==> config.mk <==
export PLATFORM = asap7
export DESIGN_NAME = sar_adc_ctrl_mc
export DESIGN_NICKNAME = d
export VERILOG_FILES = /design/src/rtl/sar_adc_ctrl_mc.sv
export SDC_FILE = /design/constraint.sdc
export NUM_CORES = 1
export LEC_CHECK = 0
export BUFFER_PORTS_ARGS = -buffer_cell BUFx2_ASAP7_75t_R
export CAP_MARGIN = 20
export CORE_MARGIN = 1.2
export CORE_UTILIZATION = 50
export CORNER = BC
export DETAILED_ROUTE_END_ITERATION = 16
export HOLD_SLACK_MARGIN = 5.0
export PLACE_DENSITY = 0.74
export RECOVER_POWER = 100
export SLEW_MARGIN = 15
export SYNTH_ARGS = -nofsm -noshare
export SYNTH_HDL_FRONTEND = slang
export SYNTH_SLANG_ARGS = --single-unit
==> constraint.sdc <==
# times in ps, capacitances in fF
create_clock -name clk -period 260 [get_ports clk]
set_clock_uncertainty 5 [all_clocks]
set_input_delay 52 -clock clk [delete_from_list [all_inputs] [get_ports clk]]
set_output_delay 52 -clock clk [all_outputs]
set_load 3 [all_outputs]
==> src/rtl/sar_adc_ctrl_mc.sv <==
// Multi-channel successive-approximation ADC controller with a round-robin channel
// scheduler, single-shot/continuous modes and abort-on-disable.
module sar_adc_ctrl_mc #(
  parameter int unsigned WIDTH         = 8,
  parameter int unsigned NCH           = 4,
  parameter int unsigned SAMPLE_CYCLES = 1,
  localparam int unsigned CHW          = (NCH > 1) ? $clog2(NCH) : 1
) (
  input  logic             clk,
  input  logic             rst,
  input  logic             enable,
  input  logic             start,
  input  logic             mode,
  input  logic [NCH-1:0]   ch_mask,
  input  logic             cmp,
  output logic             sample,
  output logic [CHW-1:0]   ch_sel,
  output logic [WIDTH-1:0] value,
  output logic [WIDTH-1:0] digital_out,
  output logic [CHW-1:0]   out_ch,
  output logic             out_flag,
  output logic             busy
);

  localparam int unsigned BW  = $clog2(WIDTH);
  localparam int unsigned SCW = (SAMPLE_CYCLES > 1) ? $clog2(SAMPLE_CYCLES) : 1;

  typedef enum logic [1:0] {StIdle, StSample, StConvert, StDone} state_e;

  state_e           state_q, state_d;
  logic [CHW-1:0]   ch_sel_q, ch_sel_d;
  logic [CHW-1:0]   ptr_q, ptr_d;
  logic [SCW-1:0]   scnt_q, scnt_d;
  logic [BW-1:0]    bit_q, bit_d;
  logic [WIDTH-1:0] result_q, result_d;
  logic [WIDTH-1:0] dout_q, dout_d;
  logic [CHW-1:0]   out_ch_q, out_ch_d;
  logic             flag_q, flag_d;

  logic [CHW-1:0]   nxt_ch;
  logic             can_go;
  logic [WIDTH-1:0] trial;

  // First enabled channel strictly after ptr, wrapping; returns ptr if none enabled.
  function automatic logic [CHW-1:0] next_ch(input logic [CHW-1:0] ptr,
                                             input logic [NCH-1:0] mask);
    logic [CHW-1:0] pick;
    logic           found;
    logic [NCH-1:0] sh;
    int unsigned    idx;
    pick  = ptr;
    found = 1'b0;
    for (int unsigned k = 1; k <= NCH; k++) begin
      idx = 32'(ptr) + k;
      if (idx >= NCH) idx = idx - NCH;
      sh = mask >> idx;
      if (!found && sh[0]) begin
        pick  = CHW'(idx);
        found = 1'b1;
      end
    end
    return pick;
  endfunction

  assign nxt_ch = next_ch(ptr_q, ch_mask);
  assign can_go = enable && (ch_mask != '0);

  always_comb begin
    state_d  = state_q;
    ch_sel_d = ch_sel_q;
    ptr_d    = ptr_q;
    scnt_d   = scnt_q;
    bit_d    = bit_q;
    result_d = result_q;
    dout_d   = dout_q;
    out_ch_d = out_ch_q;
    flag_d   = 1'b0;

    unique case (state_q)
      StIdle: begin
        if (can_go && (mode || start)) begin
          state_d  = StSample;
          ch_sel_d = nxt_ch;
          ptr_d    = nxt_ch;
          scnt_d   = '0;
        end
      end
      StSample: begin
        if (!enable) begin
          state_d = StIdle;
        end else if (scnt_q == SCW'(SAMPLE_CYCLES - 1)) begin
          state_d  = StConvert;
          bit_d    = BW'(WIDTH - 1);
          result_d = '0;
        end else begin
          scnt_d = scnt_q + 1'b1;
        end
      end
      StConvert: begin
        if (!enable) begin
          state_d = StIdle;
        end else begin
          result_d[bit_q] = cmp;
          if (bit_q == '0) begin
            state_d = StDone;
          end else begin
            bit_d = bit_q - 1'b1;
          end
        end
      end
      StDone: begin
        if (!enable) begin
          state_d = StIdle;
        end else begin
          dout_d   = result_q;
          out_ch_d = ch_sel_q;
          flag_d   = 1'b1;
          // Continuous mode chains straight into the next sample with no idle bubble.
          if (mode && (ch_mask != '0)) begin
            state_d  = StSample;
            ch_sel_d = nxt_ch;
            ptr_d    = nxt_ch;
            scnt_d   = '0;
          end else begin
            state_d = StIdle;
          end
        end
      end
      default: state_d = StIdle;
    endcase
  end

  always_ff @(posedge clk or posedge rst) begin
    if (rst) begin
      state_q  <= StIdle;
      ch_sel_q <= '0;
      ptr_q    <= CHW'(NCH - 1);
      scnt_q   <= '0;
      bit_q    <= '0;
      result_q <= '0;
      dout_q   <= '0;
      out_ch_q <= '0;
      flag_q   <= 1'b0;
    end else begin
      state_q  <= state_d;
      ch_sel_q <= ch_sel_d;
      ptr_q    <= ptr_d;
      scnt_q   <= scnt_d;
      bit_q    <= bit_d;
      result_q <= result_d;
      dout_q   <= dout_d;
      out_ch_q <= out_ch_d;
      flag_q   <= flag_d;
    end
  end

  // Bits below the one under test are still zero, so OR-ing in the trial bit is exact.
  assign trial       = result_q | (WIDTH'(1) << bit_q);
  assign value       = (state_q == StConvert) ? trial : '0;
  assign sample      = (state_q == StSample);
  assign busy        = (state_q != StIdle);
  assign ch_sel      = ch_sel_q;
  assign digital_out = dout_q;
  assign out_ch      = out_ch_q;
  assign out_flag    = flag_q;

endmodule

==> impl_metrics.tcl, run 1 <==
set metrics [dict create \
    run_status "complete, no violations" \
    antennaDiodeCount 0 \
    required_ps 203 \
    layout-drive-gt1-share_pct 31.7 \
    synth-async-reset-ratio_pct 100 \
    p_leak_nw 14.9 \
    maxSlewViolCount 0 \
    die_h_um 9.46 \
    grt_usage_pct 6.06 \
    yosysMostFrequentCell "INVx1" \
    slew-limit-headroom_pct 67.1 \
    dieArea_um2 89.5 \
    critPathKind "flip-flop to output port" \
    syn_inst 191 \
    cts_buffers 3 \
    drc_errors 0 \
    place_inst 293 \
    clock_sinks 28 \
    min_path_type "input port to asynchronous set/reset pin" \
    post_synth.cell_area_avg_um2 0.130 \
    nets 260 \
    synth_largest_area_cell "DFFASRHQNx1" \
    crit_fanout 9 \
    switching_power_mw 0.306 \
    finalPower_mw 0.759 \
    synthFlopType "DFFASRHQNx1" \
    yosysWarnings 1 \
    num-fill-cells 293 \
    clk_latency_ps 38 \
    clk_transition_reported_paths_ps 33 \
    synth_top_area_share_pct 42.6 \
    stdcell_area_um2 29.7 \
    p_comb_share_pct 51.6 \
    firstDrtPassIters 3 \
    layout_min_cycle_time_ps 248 \
    irDropWorstVdd_uv 4560 \
    routed_wl_um 426 \
    cts_max_level 1 \
    hold_violations 0 \
    drv_cap 0 \
    grt_pass1_wl_um 700 \
    fp.dieW_um 9.46 \
    gp_congestion 0.516 \
    power.density_nw_per_um2 25500 \
    fmaxAchievable_mhz 4030 \
    synth_seq_cells 28 \
    post-route-util_pct 63.2 \
    grt_pass1_vias 1580 \
    ys_seq_area_share_pct 42.6 \
    dpl_worst_slack_ps 51.7 \
    reg2reg_from "state_q[0]" \
    core_um2 47.0 \
    p_sw_share_pct 40.3 \
    synth_common_cells "36 x INVx1, 28 x DFFASRHQNx1, 21 x OA21x2" \
    avgViaCountPerCell 5.88 \
    grt_max_degree 22 \
    boundaryPins 33 \
    gr-total-overflow 0 \
    pwr-share-seq_pct 37.8 \
    rows 25 \
    clock_path_buffers 2 \
    start_util_pct 53.0 \
    fin_crit_sh_pct 95.4 \
    area_delta_synth_final_pct 19.3 \
    dpl_cell_area_um2 29.3 \
    setup_viol 0 \
    setup_ws_ps 11.9 \
    rsz0062_at_grt "no" \
    synth_area_leaders "DFFASRHQNx1 43%, OA21x2 8.6%, AO21x1 6.7%" \
    syn_area_um2 24.9 \
    power_frac_clock_pct 10.6 \
    ant_nets 0 \
    drt_iter0_markers 42 \
    cts_root_buf "BUFx2" \
    tritoncts "done" \
    cp_data_arrival_time_ps 191 \
    dpl.hpwl_um 330 \
    finalNonFillerCells 299 \
    intPower_mw 0.453 \
    startpoint "bit_q[1]" \
    portBuffers 32 \
    seqCellArea_um2 10.6 \
    tightest_slew_ps 105 \
    crit_path_start_kind "flip-flop" \
    timing.hold.ws_ps 26.9 \
    vias 1758 \
    multi_input_area_um2 11.7 \
    finalSetupTns_ps 0 \
    wl_per_cell_um 1.42 \
    end_kind "output port" \
    yosysUniqueCellTypes 31 \
    ctsResizeCount 0 \
]
## final cells by class
| type | instances | area share [%] |
|---|---|---|
| tap | 50 | 4.90 |
| multi-input combinational | 115 | 39.2 |
| timing repair buffer | 37 | 9.22 |
| inverter | 37 | 5.49 |
| sequential | 28 | 35.7 |
| tie | 28 | 4.12 |
| clock buffer | 4 | 1.32 |
## cell usage in the layout (no fill, tap or decap), types with 2 or more instances in the layout
| master | instances |
|---|---|
| OR2x2 | 2 |
| NOR2x1 | 6 |
| AO21x1 | 19 |
| XNOR2x1 | 2 |
| BUFx3 | 3 |
| AO22x1 | 3 |
| NAND2x1 | 16 |
| OA21x2 | 21 |
| AND2x2 | 6 |
| INVx1 | 36 |
| OR3x1 | 9 |
| BUFx2 | 37 |
| AND3x1 | 7 |
| DFFASRHQNx1 | 28 |
| TIEHIx1 | 28 |
| OAI21x1 | 2 |
| AND4x1 | 7 |
| AOI21x1 | 5 |
| AO32x1 | 2 |
## sequential cells by signal, indices dropped and copies added, names as in the netlist
register     count
result_q         8
state_q          2
out_ch           2
ptr_q            2
bit_q            3
digital_out      8
out_flag         1
ch_sel           2
## kinds of logic (layout without fill, tap and decap cells)
family          count (synthesis)  in the layout  synth area share, %
compound gates                 54             54                 22.5
xor+xnor                        4              4                 2.69
buf+inv                        47             78                 10.1
flops                          28             28                 42.6
other cells                     1             28                0.176
simple gates                   57             57                 21.9
## worst paths after layout
kind | end | depth (start not counted) | slack (ps)
setup / recovery | value[5] | 5 | 12
hold / removal | out_flag | 2 | 27
setup reg to reg | digital_out[6] | 4 | 57
hold reg to reg | ptr_q[1] | 1 | 43
max in group asynchronous | state_q[1] | 3 | 157
min in group clk | result_q[6] | 3 | 31
## what timing repair did
action	4_1_cts	5_1_grt
endpoints found under the hold margin	0	0
endpoints found under the setup margin	0	1
hold buffers	0	0
setup buffers	0	2
## per-layer routing
metal	wire, um	share of wire [%]	vias to the layer above	GRT usage (%)
M1	-	-	704	-
M2	178	42	955	14.2
M3	193	45	78	11.1
M4	33	7.7	21	1.89
M5	19	4.5	0	2.63
M6	0	0	0	0
M7	0	0	-	0
## power groups by stage
stage          clock, mW  sequential, mW  combinational [mW]
4_1_cts           0.0813           0.290               0.385
3_3_place_gp           0           0.293               0.381
6_report          0.0804           0.287               0.392
3_5_place_dp           0           0.295               0.384
5_1_grt           0.0861           0.292               0.412
2_1_floorplan          0           0.267               0.344
## worst max-delay path, stage by stage (launching register included)
cell and delay [ps]:
DFFASRHQNx1 68, INVx1 18, OR3x1 25, INVx1 9, OA21x2 15, BUFx2 16
No activity file was read; power rests on OpenSTA's default activity.
==> run 2: changes to the inputs <==
--- a/config.mk
+++ b/config.mk
@@ -5,6 +5,7 @@
 export SDC_FILE = /design/constraint.sdc
 export NUM_CORES = 1
 export LEC_CHECK = 0
+export ABC_AREA = 1
 export BUFFER_PORTS_ARGS = -buffer_cell BUFx2_ASAP7_75t_R
 export CAP_MARGIN = 20
 export CORE_MARGIN = 1.2
@@ -12,8 +13,9 @@
 export CORNER = BC
 export DETAILED_ROUTE_END_ITERATION = 16
 export HOLD_SLACK_MARGIN = 5.0
-export PLACE_DENSITY = 0.74
+export PLACE_DENSITY = 0.73
 export RECOVER_POWER = 100
+export REMOVE_ABC_BUFFERS = 1
 export SLEW_MARGIN = 15
 export SYNTH_ARGS = -nofsm -noshare
 export SYNTH_HDL_FRONTEND = slang
==> constraint.sdc (replaced) <==
# times in ps, capacitances in fF
create_clock -name clk -period 260 [get_ports clk]
set_clock_uncertainty 5 [all_clocks]
set_input_delay 65 -clock clk [delete_from_list [all_inputs] [get_ports clk]]
set_output_delay 65 -clock clk [all_outputs]
set_load 3 [all_outputs]
==> run 2 against run 1 <==
Against the previous run: worst setup slack got worse by 4.1 ps; non-clock buffer count unchanged; worst hold slack better by 5.2 ps.
==> impl_metrics.tcl, run 2 <==
set metrics [dict create \
    m2_usage_pct 13.5 \
    synth_common_cells "38 x INVx1, 28 x DFFASRHQNx1, 22 x NOR2x1" \
    end_kind "output port" \
    synthFlopType "DFFASRHQNx1" \
    grt_pass1_wl_um 689 \
    area_delta_synth_final_pct 19.8 \
    dpl_cell_area_um2 30.1 \
    routed_wl_um 412 \
    power_frac_clock_pct 7.3 \
    dpl.hpwl_um 341 \
    rows 25 \
    p_sw_share_pct 48.4 \
    dieArea_um2 90.6 \
    finalPower_mw 0.924 \
    reg2reg_from "ptr_q[0]" \
    slew-limit-headroom_pct 67.3 \
    grt_pass1_vias 1631 \
    layout_min_cycle_time_ps 252 \
    grt_util_m3_pct 10.7 \
    min_path_type "input port to asynchronous set/reset pin" \
    fmaxAchievable_mhz 3970 \
    synth_area_leaders "DFFASRHQNx1 42%, OAI21x1 9.2%, NOR2x1 7.6%" \
    crit_fanout 12 \
    die_h_um 9.52 \
    cts_buffers 3 \
    antennaDiodeCount 0 \
    grt_use_m4_pct 1.92 \
    fin_crit_sh_pct 97.0 \
    power.density_nw_per_um2 30500 \
    maxSlewViolCount 0 \
    yosysUniqueCellTypes 23 \
    vias 1770 \
    layout_common_cells "38 x INVx1, 37 x BUFx2, 28 x DFFASRHQNx1, 28 x TIEHIx1, 22 x NOR2x1" \
    intPower_mw 0.477 \
    clock_sinks 28 \
    wl_per_cell_um 1.32 \
    cts_hold_buffers 0 \
    avgViaCountPerCell 5.65 \
    stdcell_area_um2 30.3 \
    clock_path_buffers 2 \
    cts_max_level 1 \
    gr-total-overflow 0 \
    cp_data_arrival_time_ps 182 \
    p_leak_nw 14.7 \
    required_ps 190 \
    layout-drive-gt1-share_pct 25.1 \
    fp.dieW_um 9.52 \
    pwr-share-seq_pct 30.3 \
    drc_errors 0 \
    tritoncts "done" \
    syn_area_um2 25.3 \
    hold_violations 0 \
    nets 274 \
    irDropWorstVdd_uv 5500 \
    critPathKind "flip-flop to output port" \
    clk_latency_ps 38 \
    boundaryPins 33 \
    setup_viol 0 \
    portBuffers 32 \
    post_synth.cell_area_avg_um2 0.126 \
    drv_cap 0 \
    synth-async-reset-ratio_pct 100 \
    ff2ff_path_depth 9 \
    core_um2 47.7 \
    drt_iter0_markers 26 \
    ff2ff_setup_slack_ps 19 \
    rsz0062_at_grt "yes" \
    ys_seq_area_share_pct 41.9 \
    switching_power_mw 0.448 \
    syn_inst 201 \
    firstDrtPassIters 2 \
    gp_congestion 0.526 \
    start_util_pct 53.0 \
    grt_usage_pct 5.78 \
    cts_root_buf "BUFx2" \
    yosysWarnings 1 \
    final_common_cell "INVx1" \
    ant_nets 0 \
    tightest_slew_ps 105 \
    synth_largest_area_cell "DFFASRHQNx1" \
    grt.busiest_layer "M2" \
    rr_endpoint "ptr_q[1]" \
    synth_seq_cells 28 \
    yosysMostFrequentCell "INVx1" \
    clk_transition_reported_paths_ps 34 \
    grt_max_degree 22 \
    synth_top_area_share_pct 41.9 \
    p_comb_share_pct 62.4 \
    run_status "complete, no violations" \
    crit_path_start_kind "flip-flop" \
]
[run 2: cell types whose count changed in the layout (fill, tap and decap cells not counted), moves of 3 or more]
cell and delta:
AOI22x1 +3, OR3x1 -9, OAI21x1 +18, AND3x1 +9
AND4x1 -7, OA21x2 -10, AO22x1 -3, NOR2x1 +16
[run 2: cells by family after synthesis]
logic type,synth area share (%)
AND/OR/NAND/NOR,22.9
AO/OA/AOI/OAI,24.4
buffers and inverters,9.90
flip-flops,41.9
XOR/XNOR,0.691
other,0.173
[run 2: timing repair]
item | 4_1_cts | 5_1_grt
resized for setup | 1 | 2
endpoints found under the hold margin | 0 | 0
setup buffers | 1 | 0
setup endpoints to repair | 8 | 8
[run 2: final cells by class]
class / instances / area, um2
timing repair buffer: 37 / 2.74
clock inverter: 1 / 0.0729
sequential: 28 / 10.6
fill: 308 / 17.4
clock buffer: 3 / 0.219
tie: 28 / 1.22
multi-input combinational: 124 / 12.1
tap: 50 / 1.46
inverter: 42 / 1.91
[run 2: routing by layer]
metal / up-vias / wire length, um
M6: 0 / 0
M2: 944 / 172
M1: 729 / -
M3: 78 / 178
M4: 19 / 41
M7: - / 0
M5: 0 / 20
[run 2: worst max-delay path, cell delays in order, from the launching register on]
cell         delay, ps
DFFASRHQNx1         54
INVx2               11
NAND2x2             22
INVx3               20
OA21x2              18
BUFx2               16
[run 2: through the flow]
step           hold WS [ps]  setup TNS [ps]  instances  setup WS [ps]  util (%)
2_1_floorplan          41.8               0        222           27.1         -
3_3_place_gp           44.2               0        308           35.9      63.0
3_5_place_dp           44.3               0        308           33.7      63.0
4_1_cts                32.9               0        313           1.61      63.8
5_1_grt                33.8          -0.190        313         -0.190      63.5
6_report               32.1               0        313           7.82      63.5
[run 2: worst max-delay path by stage]
stage	cells after the start	slack (ps)	start	end
2_1_floorplan	5	27	enable	ptr_q[0]
3_3_place_gp	5	36	state_q[1]	value[1]
3_5_place_dp	5	34	state_q[1]	value[1]
4_1_cts	5	2	state_q[1]	value[1]
5_1_grt	5	-0.2	state_q[1]	value[1]
6_report	5	8	state_q[1]	value[1]
[run 2: power groups by stage]
stage	registers, mW	clock network [mW]	logic (mW)
2_1_floorplan	0.291	0	0.470
4_1_cts	0.283	0.0686	0.585
3_5_place_dp	0.292	0	0.575
3_3_place_gp	0.290	0	0.571
6_report	0.280	0.0674	0.577
5_1_grt	0.285	0.0720	0.606
==> run 3: changes to the inputs <==
--- a/config.mk
+++ b/config.mk
@@ -8,7 +8,7 @@
 export ABC_AREA = 1
 export BUFFER_PORTS_ARGS = -buffer_cell BUFx2_ASAP7_75t_R
 export CAP_MARGIN = 20
-export CORE_MARGIN = 1.2
+export CORE_MARGIN = 1
 export CORE_UTILIZATION = 50
 export CORNER = BC
 export DETAILED_ROUTE_END_ITERATION = 16
==> run 3 against run 2 <==
Against the previous run: register-to-register slack improved by 4 ps; first-iteration DRC count rose by 62%; worst hold slack got worse by 7.2 ps; via count rose by 0.45%; global-route usage rose by 0.67 points; clock power rose by 17%; combinational power fell by 0.7%; non-clock buffer count did not move; sequential cell count did not move; worst setup slack improved by 0.47 ps; final cell count rose by 0.64%; largest power group unchanged.
==> impl_metrics.tcl, run 3 (same netlist as run 2, synthesis figures left out) <==
set metrics [dict create \
    critPathKind "flip-flop to output port" \
    timing.hold.ws_ps 24.9 \
    fin_crit_sh_pct 96.8 \
    reg2reg_from "ptr_q[0]" \
    avgViaCountPerCell 5.64 \
    cts_buffers 3 \
    grt_pass1_wl_um 686 \
    grt_max_degree 22 \
    end_kind "output port" \
    start_util_pct 51.0 \
    stdcell_area_um2 30.5 \
    hold_violations 0 \
    layout_common_cells "39 x INVx1, 37 x BUFx2, 28 x DFFASRHQNx1, 28 x TIEHIx1, 22 x NOR2x1" \
    p_leak_nw 14.8 \
    clk_latency_ps 38 \
    finalPower_mw 0.932 \
    grt_use_m4_pct 2.42 \
    layout-drive-gt1-share_pct 24.7 \
    cp_data_arrival_time_ps 182 \
    m2_usage_pct 15.9 \
    dpl_cell_area_um2 30.1 \
    nets 274 \
    rows 26 \
    dpl.hpwl_um 321 \
    required_ps 190 \
    startpoint "bit_q[2]" \
    area_delta_synth_final_pct 20.4 \
    ant_nets 0 \
    core_um2 49.7 \
    power.density_nw_per_um2 30600 \
    rsz0062_at_grt "no" \
    final_common_cell "INVx1" \
    grt_util_m3_pct 11.5 \
    fmaxAchievable_mhz 3970 \
    portBuffers 32 \
    boundaryPins 33 \
    grt_pass1_vias 1639 \
    firstDrtPassIters 2 \
    clock_path_buffers 2 \
    crit_path_start_kind "flip-flop" \
    dieArea_um2 83.1 \
    maxSlewViolCount 0 \
    min_path_type "input port to asynchronous set/reset pin" \
    grt.busiest_layer "M2" \
    antennaDiodeCount 0 \
    run_status "complete, no violations" \
    drt_iter0_markers 42 \
    vias 1778 \
    gp_congestion 0.491 \
    drc_errors 0 \
    finalSetupTns_ps 0 \
    drv_cap 0 \
    wl_per_cell_um 1.26 \
    setup_viol 0 \
    post-route-util_pct 61.4 \
    crit_fanout 6 \
    clock_sinks 28 \
    fp.dieW_um 9.12 \
    clk_transition_reported_paths_ps 33 \
    routed_wl_um 397 \
    gr-total-overflow 0 \
    slew-limit-headroom_pct 67.4 \
    irDropWorstVdd_uv 5370 \
    die_h_um 9.12 \
    cts_root_buf "BUFx2" \
    grt_usage_pct 6.45 \
    cts_max_level 1 \
    tightest_slew_ps 104 \
    layout_min_cycle_time_ps 252 \
    tritoncts "done" \
]
==> run 3: changes by cell type in the layout (fill, tap and decap cells not counted), sizes merged <==
cell / before / now
BUF: 40 / 41
INV: 43 / 42
==> run 3: path summary, 6_finish.rpt <==
path                             endpoint  slack (ps)  cells past startpoint
max                              value[6]           8                      4
min                        digital_out[4]          25                      2
max reg2reg                     ch_sel[1]          23                      9
min reg2reg                digital_out[2]          45                      2
max in group asynchronous        ptr_q[1]         141                      3
min in group clk           digital_out[2]          45                      2
==> run 3: final cells by class <==
cell class	count	area, um2
clock buffer	4	0.394
fill	281	19.2
inverter	42	1.90
multi-input combinational	124	12.1
sequential	28	10.6
tap	52	1.52
tie	28	1.22
timing repair buffer	37	2.74
==> run 3: through the flow <==
stage | setup slack, ps | instances
finish | 8.29 | 315
global route | 1.31 | 315
CTS | 4.66 | 315
detailed placement | 35.0 | 310
global placement | 36.1 | 310
floorplan | 27.1 | 222
==> run 3: critical path: stages, from the launching register on <==
cell	delay (ps)
DFFASRHQNx1	59
INVx1	21
AND3x1	28
OA21x2	20
BUFx2	16
==> run 3: where the power goes <==
part	switching, mW	internal [mW]	leakage [nW]
combinational	0.338	0.234	11.4
sequential	0.0560	0.224	3.09
clock	0.0459	0.0332	0.283
total	0.440	0.491	14.8
==> run 3: per-layer routing <==
metal  vias up  routed length [um]
M1         728                   -
M2         931                 162
M3         101                 176
M4          18                  45
M5           0                  12
M6           0                   0
M7           -                   0
==> run 3: timing repair <==
action	in CTS	in global routing
setup buffers	1	0
gates cloned	0	0
endpoints found under the setup margin	8	8
endpoints found under the hold margin	0	0
gates resized for setup	1	1
hold buffers	0	0
